==> src/rtl/sqr_iter.sv <==
// sqr_iter: iterative integer squarer, WIDTH-bit root in, 2*WIDTH-bit square out.
// Default build sums consecutive odd numbers (1+3+5+...), taking n+1 cycles.
// Define SQR_ITER_FAST_EN to use a shift-add multiplier instead (WIDTH+1 cycles).
// A zero operand always takes the one-cycle shortcut straight to DONE.
module sqr_iter #(
  parameter int WIDTH = 8
) (
  input  logic                 clk_i,
  input  logic                 rst_i,
  input  logic                 enb_i,
  input  logic                 start_i,
  input  logic [WIDTH-1:0]     dt_i,
  output logic                 busy_o,
  output logic                 done_o,
  output logic [2*WIDTH-1:0]   dt_o
);

  typedef enum logic [1:0] {
    IDLE = 2'd0,
    BUSY = 2'd1,
    DONE = 2'd2
  } state_t;

  localparam logic [WIDTH-1:0] ONE = WIDTH'(1);

  state_t               state_q, state_d;
  logic [WIDTH-1:0]     n_q, n_d;
  logic [WIDTH-1:0]     cnt_q, cnt_d;
  logic [2*WIDTH-1:0]   acc_q, acc_d;
  logic [2*WIDTH-1:0]   res_q, res_d;
  logic                 busy_q, busy_d;
  logic                 done_q, done_d;
  logic [2*WIDTH-1:0]   addend;
  logic                 lastStep;

`ifdef SQR_ITER_FAST_EN
  localparam logic [WIDTH-1:0] LAST_CNT = WIDTH'(WIDTH - 1);

  logic [WIDTH-1:0]     nShifted;

  // Shift-add step: add n shifted by the current bit position when that bit of n is set
  always_comb begin
    nShifted = n_q >> cnt_q;
    addend   = '0;
    if (nShifted[0]) begin
      addend = {{WIDTH{1'b0}}, n_q} << cnt_q;
    end
    lastStep = (cnt_q == LAST_CNT);
  end
`else
  logic [WIDTH:0]       odd_q, odd_d;

  // Odd-accumulation step: the next odd number is added each cycle, n adds in total
  always_comb begin
    addend   = {{(WIDTH-1){1'b0}}, odd_q};
    lastStep = (cnt_q == n_q - ONE);
  end
`endif

  // Next-state and datapath updates; everything holds unless the clock enable is high
  always_comb begin
    state_d = state_q;
    n_d     = n_q;
    cnt_d   = cnt_q;
    acc_d   = acc_q;
    res_d   = res_q;
`ifndef SQR_ITER_FAST_EN
    odd_d   = odd_q;
`endif
    if (enb_i) begin
      case (state_q)
        IDLE: begin
          if (start_i) begin
            n_d   = dt_i;
            cnt_d = '0;
            acc_d = '0;
`ifndef SQR_ITER_FAST_EN
            odd_d = (WIDTH+1)'(1);
`endif
            if (dt_i == '0) begin
              res_d   = '0;
              state_d = DONE;
            end else begin
              state_d = BUSY;
            end
          end
        end
        BUSY: begin
          acc_d = acc_q + addend;
          cnt_d = cnt_q + ONE;
`ifndef SQR_ITER_FAST_EN
          odd_d = odd_q + (WIDTH+1)'(2);
`endif
          if (lastStep) begin
            res_d   = acc_q + addend;
            state_d = DONE;
          end
        end
        DONE: begin
          state_d = IDLE;
        end
        default: begin
          state_d = IDLE;
        end
      endcase
    end
    busy_d = (state_d != IDLE);
    done_d = (state_d == DONE);
  end

  // State and datapath registers with synchronous reset that overrides the enable
  always_ff @(posedge clk_i) begin
    if (rst_i) begin
      state_q <= IDLE;
      n_q     <= '0;
      cnt_q   <= '0;
      acc_q   <= '0;
      res_q   <= '0;
      busy_q  <= 1'b0;
      done_q  <= 1'b0;
`ifndef SQR_ITER_FAST_EN
      odd_q   <= '0;
`endif
    end else begin
      state_q <= state_d;
      n_q     <= n_d;
      cnt_q   <= cnt_d;
      acc_q   <= acc_d;
      res_q   <= res_d;
      busy_q  <= busy_d;
      done_q  <= done_d;
`ifndef SQR_ITER_FAST_EN
      odd_q   <= odd_d;
`endif
    end
  end

  assign busy_o = busy_q;
  assign done_o = done_q;
  assign dt_o   = res_q;

endmodule

==> config.mk <==
export PLATFORM = ihp-sg13g2
export DESIGN_NAME = sqr_iter
export DESIGN_NICKNAME = d
export VERILOG_FILES = /design/src/rtl/sqr_iter.sv
export SDC_FILE = /design/constraint.sdc
export NUM_CORES = 1
export LEC_CHECK = 0
export BUFFER_PORTS_ARGS = -buffer_cell sg13g2_buf_2
export CAP_MARGIN = 10
export CORE_AREA = 24 24 152 155
export DETAILED_ROUTE_END_ITERATION = 7
export DIE_AREA = 0 0 176 179
export PLACE_DENSITY_LB_ADDON = 0.08
export REMOVE_ABC_BUFFERS = 1
export SYNTH_ARGS = -nofsm -noshare
export SYNTH_HDL_FRONTEND = slang
export SYNTH_SLANG_ARGS = --single-unit
export TNS_END_PERCENT = 50
==> constraint.sdc <==
create_clock -name clk_i -period 3.1 [get_ports clk_i]
set_clock_uncertainty 0.2 [all_clocks]
set_input_delay 0.465 -clock clk_i [delete_from_list [all_inputs] [get_ports clk_i]]
set_output_delay 0.465 -clock clk_i [all_outputs]
set_load 0.03 [all_outputs]
* Yosys cells after proc, flatten, opt, wreduce, memory -nomap -nowiden
Cells that the tools add are included.
** Operators by class
- Add/sub/neg operators :: 4
- Reductions and logical operators :: 7
- Multiplexer cells :: 15
- Equal/unequal tests :: 6
** Operators with widths (count)
- $mux W16 :: 4
- $pmux W16 S2 :: 2
- $pmux W9 S2 :: 1
- $add A16 B9 Y16 :: 1
- $pmux W8 S2 :: 1
- $add A9 B2 Y9 const B :: 1
- $mux W9 :: 1
- $add A8 B1 Y8 const B :: 1
- $eq A8 B8 Y1 :: 1
- $logic_not A8 Y1 :: 1
- $mux W2 :: 4
- $mux W8 :: 1
- $sub A8 B1 Y8 const B :: 1
- $ne A2 B2 Y1 const B :: 3
- $reduce_and A3 Y1 :: 2
- $reduce_and A5 Y1 :: 1
- $pmux W2 S2 :: 1
- $reduce_bool A2 Y1 :: 2
- $eq A2 B1 Y1 const B :: 1
- $eq A2 B2 Y1 const B :: 1
- $logic_not A2 Y1 :: 1
** Storage, ports and cells
- Output and inout bits :: 18
- Register bits after elaboration :: 61
- Logic and storage cells :: 40
- Input bits :: 12

* Logic depth before layout (Yosys ltp)
- Word-level depth :: 6
- Gate-level depth with buffers :: 11
- Mapped depth without buffers :: 7

* Least setup slack after synthesis
OpenSTA, ideal clock, no wires.
- Path kind :: reg-to-reg
- From :: register odd_q[1]
- To :: register acc_q[8]
- Library setup time :: 0.120 ns
- Period minus slack after synthesis :: 1.679 ns
- Stages on the path, launching flop included :: 10
- Data required time :: 2.780 ns
- Path buffers :: 2
- Arrival :: 1.359 ns
- Path slack :: 1.421 ns
- Path through :: dfrbpq_1 -> buf_16 -> a22oi_1 -> o21ai_1 -> buf_4 -> a21oi_2 -> a221oi_1 -> a221oi_1 -> or4_1 -> nand3_1
** Between the ends
- Longest elaborated chain between the ends :: 2
** RTL lines
- from (decl) :: line 51 : logic [WIDTH:0] odd_q, odd_d;
- from (signal assigned) :: line 122 : odd_q <= '0;
- from (signal assigned) :: line 133 : odd_q <= odd_d;
- $add A16 B9 Y16 :: line 89 : acc_d = acc_q + addend;
- $pmux W16 S2 :: line 71 : case (state_q)
- to (signal assigned) :: line 117 : acc_q <= '0;
- to (signal assigned) :: line 128 : acc_q <= acc_d;
- to (decl) :: line 29 : logic [2*WIDTH-1:0] acc_q, acc_d;
Every way passes these cells.
A chain may end at the register's enable or synchronous reset.

* Final worst setup path
- From :: register n_q[0]
- To :: register res_q[15] (netlist: dt_o[15])
** Between the ends
- Longest elaborated chain between the ends :: 4
** RTL lines
- from (decl) :: line 27 : logic [WIDTH-1:0] n_q, n_d;
- from (signal assigned) :: line 126 : n_q <= n_d;
- $sub A8 B1 Y8 :: line 56 : lastStep = (cnt_q == n_q - ONE);
- $eq A8 B8 Y1 :: line 56
- $ne A2 B2 Y1 (no line)
- $reduce_and A5 Y1 (no line)
- to (signal assigned) :: line 129 : res_q <= res_d;
- to (decl) :: line 30 : logic [2*WIDTH-1:0] res_q, res_d;
Every way passes these cells.

==> impl_metrics.ini <==
[placed_design]
hpwlAfterDp_um = 10800
place_worst_setup_slack_ps = 822
gp_congestion = 0.488
io_buffers = 29
placed_area_mm2 = 0.00771

[floorplan]
coreArea_mm2 = 0.0164
dieArea_mm2 = 0.0315
tapcell.inserted = 0
die_x_um = 176
die-height_um = 179
initial_core_util_pct = 44.2
ioPinCount = 30
num_rows = 34

[grt]
grt-ovfl-total = 0
grt_pass1_wl_um = 23000
grt_pass1_vias = 3668
antenna_found_initial = 0
grt_max_degree = 17
grtUsageTotal_pct = 6.38

[setup_path]
r2r_cells = 9
start_kind = flip-flop
crit_path_max_incr_delay_ps = 380
slowest_stage = a221oi_1
cp-end-kind = flip-flop
critPathMaxFanout = 8
critical_path.top_delay_family = simple AND/OR/NAND/NOR gates
crit_arrival_ps = 2310
r2r-start = n_q[0]$_SDFFE_PP0P_
required_ps = 3110
rrSetupSlack_ps = 810
rr_endpoint = dt_o[15]$_SDFFE_PP0P_
cp.depth = 9
path_class = reg2reg
critPathBufInv = 2
crit_chain = or3_1 -> xor2_1 -> nand3b_1 -> a221oi_1 -> nand3_1 -> buf_1 -> buf_1 -> nand4_1 -> nand3_1

[timing]
setup_viol = 0
finalCritPeriodShare_pct = 74.0
fmax_ghz = 0.436
fin_setup_tns_ps = 0
hold_viol = 0
post-route-min-period_ps = 2290
drv_slew = 0
rsz0062_at_grt = false
max_slew_margin_pct = 83.9
drv_fanout = 1
tightest_slew_ps = 404
finalWorstSetupSlack_ps = 806

[logic_synthesis]
syn-cell-area_mm2 = 0.00726
ys_types = 34
synth_seq_cells = 61
ys_seq_area_share_pct = 41.2
ys_warn_count = 1
syn_area_per_cell_um2 = 14.2
syn_inst = 510

[clock_tree]
clk_root_buffer_cell = buf_4
cts_buffer_depth = 2
cts_tree = built
cts-resized-gates = 0
worstSkewPairLatency_ps = 340
h-tree-depth = 4
cts_setup_buffers = 0
holdBufCountCts = 0
clkTransAtPathRegs_ps = 30
cts_buffers = 17
clock-sinks = 61

[worst_hold_path]
whs_endpoint = n_q[6]$_SDFFE_PP0P_
hp-start = rst_i
hold_path.class = in2reg
hold_depth = 2

[route]
drt-total-wl_um = 14300
dr.pass1.iters = 4
drc = 0
vias_per_cell = 6.12
drtIter0Drc = 157
via_count = 3669
ant_nets = 0
wire_per_inst_um = 23.8

[cells_and_area]
multi_input_area_mm2 = 0.00367
final_area_mm2 = 0.00812
fill_cells = 1036
drive_gt1_share_pct = 8.67
flow.area_growth_from_synthesis_pct = 11.9
antenna_cells = 0
fin_nets = 611
final-seq-area_mm2 = 0.00299

[outcome]
violations = fanout limit
status = complete, but fails checks

[pwr]
p_leak_nw = 537
irDropWorstVdd_v = 0.00297
power.total_mw = 1.84
power_density_mw_per_mm2 = 227

[flow_run]
cap_violations = 0
-- cells in the mapped netlist --
| library cell | count | share of area (%) |
|---|---|---|
| dfrbpq_1 | 61 | 41 |
| mux2_1 | 4 | 1.0 |
| nand2b_1 | 6 | 0.75 |
| nand3b_1 | 7 | 1.2 |
| mux2_2 | 1 | 0.28 |
| a21oi_1 | 59 | 7.4 |
| buf_2 | 8 | 1.0 |
| nor2_1 | 56 | 5.6 |
| nand2_1 | 47 | 4.7 |
| xnor2_1 | 16 | 3.2 |
| tiehi | 1 | 0.10 |
| nor3_2 | 3 | 0.68 |
| nor4_1 | 4 | 0.60 |
| o21ai_1 | 31 | 3.9 |
| nor2b_1 | 8 | 1.0 |
| xor2_1 | 5 | 1.0 |
| nand4_1 | 26 | 3.9 |
| a221oi_1 | 10 | 2.0 |
| and3_1 | 6 | 1.1 |
| buf_16 | 1 | 0.63 |
| and2_1 | 8 | 1.0 |
| a21o_1 | 6 | 1.1 |
| buf_4 | 7 | 1.4 |
| inv_1 | 18 | 1.4 |
| a22oi_1 | 15 | 2.2 |
| buf_1 | 38 | 3.8 |
| or2_1 | 6 | 0.75 |
| nand3_1 | 32 | 4.0 |
| and4_1 | 2 | 0.40 |
| nor2_2 | 1 | 0.15 |
| nor3_1 | 7 | 0.88 |
| or3_1 | 6 | 1.1 |
| a21oi_2 | 1 | 0.20 |
| or4_1 | 3 | 0.60 |
-- area by class of cell --
class / count / area share (%)
Clock buffer: 17 / 4.82
Inverter: 18 / 1.21
Timing Repair Buffer: 64 / 6.37
Sequential cell: 61 / 36.8
Tie cell: 61 / 5.45
Clock inverter: 3 / 0.201
Multi-Input combinational cell: 376 / 45.2
-- layer usage --
layer | routed length [um] | GRT usage [%] | vias to the layer above | part of all wire (%)
Metal4 | 365 | 0.0731 | 0 | 2.6
Metal1 | - | - | 1939 | -
Metal5 | 0 | 0 | - | 0
Metal2 | 7840 | 16.5 | 1668 | 55
Metal3 | 6060 | 9.81 | 62 | 42
-- worst register-to-register path, delay by kind of cell (launching register included) --
family / cells / stage delay, ps
compound gates: 1 / 380
xor+xnor: 1 / 100
buf+inv: 2 / 440
flops: 1 / 190
simple gates: 5 / 850
-- how the worst max path moves through the flow --
stage	startpoint	end	slack [ps]
floorplan	state_q[1]$_SDFF_PP0_	dt_o[14]$_SDFFE_PP0P_	670
global placement	n_q[0]$_SDFFE_PP0P_	dt_o[15]$_SDFFE_PP0P_	910
detailed placement	n_q[0]$_SDFFE_PP0P_	dt_o[15]$_SDFFE_PP0P_	820
CTS	n_q[0]$_SDFFE_PP0P_	dt_o[15]$_SDFFE_PP0P_	800
global route	n_q[0]$_SDFFE_PP0P_	dt_o[15]$_SDFFE_PP0P_	580
finish	n_q[0]$_SDFFE_PP0P_	dt_o[15]$_SDFFE_PP0P_	810
-- through the flow --
stage                     util (%)  instances  hold slack, ps
after floorplan                  -        516            76.4
after detailed placement      47.0        580            94.6
after global routing          49.5        600            65.3
final                         49.5        600            98.8
after global placement        47.0        580            80.4
after CTS                     49.5        600            88.6
-- placed cells by master (no fill, tap or decap), drive strengths merged --
master,count
nand4,26
o21ai,31
or2,6
buf,81
a21o,6
or3,6
xor2,5
and4,2
nor3,10
dfrbpq,61
and3,6
xnor2,16
nor4,4
tiehi,61
a21oi,60
a22oi,15
nor2b,8
nand2,47
mux2,5
a221oi,10
nand2b,6
or4,3
nand3b,7
and2,8
nor2,57
inv,21
nand3,32
-- power by group --
group / switching (mW) / internal (mW)
Sequential: 0.00802 / 1.08
Clock: 0.239 / 0.392
Combinational: 0.0839 / 0.0373
Total: 0.331 / 1.51
-- sequential cells by signal (all words and copies together) (netlist names) --
name	count
acc_q	16
busy_o	1
state_q	2
done_o	1
n_q	8
dt_o	16
odd_q	9
cnt_q	8
-- cells by family after synthesis --
group / after synthesis / share of synthesized area (%)
muxes: 5 / 1.28
AOI/OAI and AO/OA: 122 / 16.7
DFF: 61 / 41.2
xor gates and xnor gates: 21 / 4.20
buffers and inverters: 72 / 8.18
and+or+nand+nor: 228 / 28.3
other: 1 / 0.100
(Power assumes the default switching activity.)
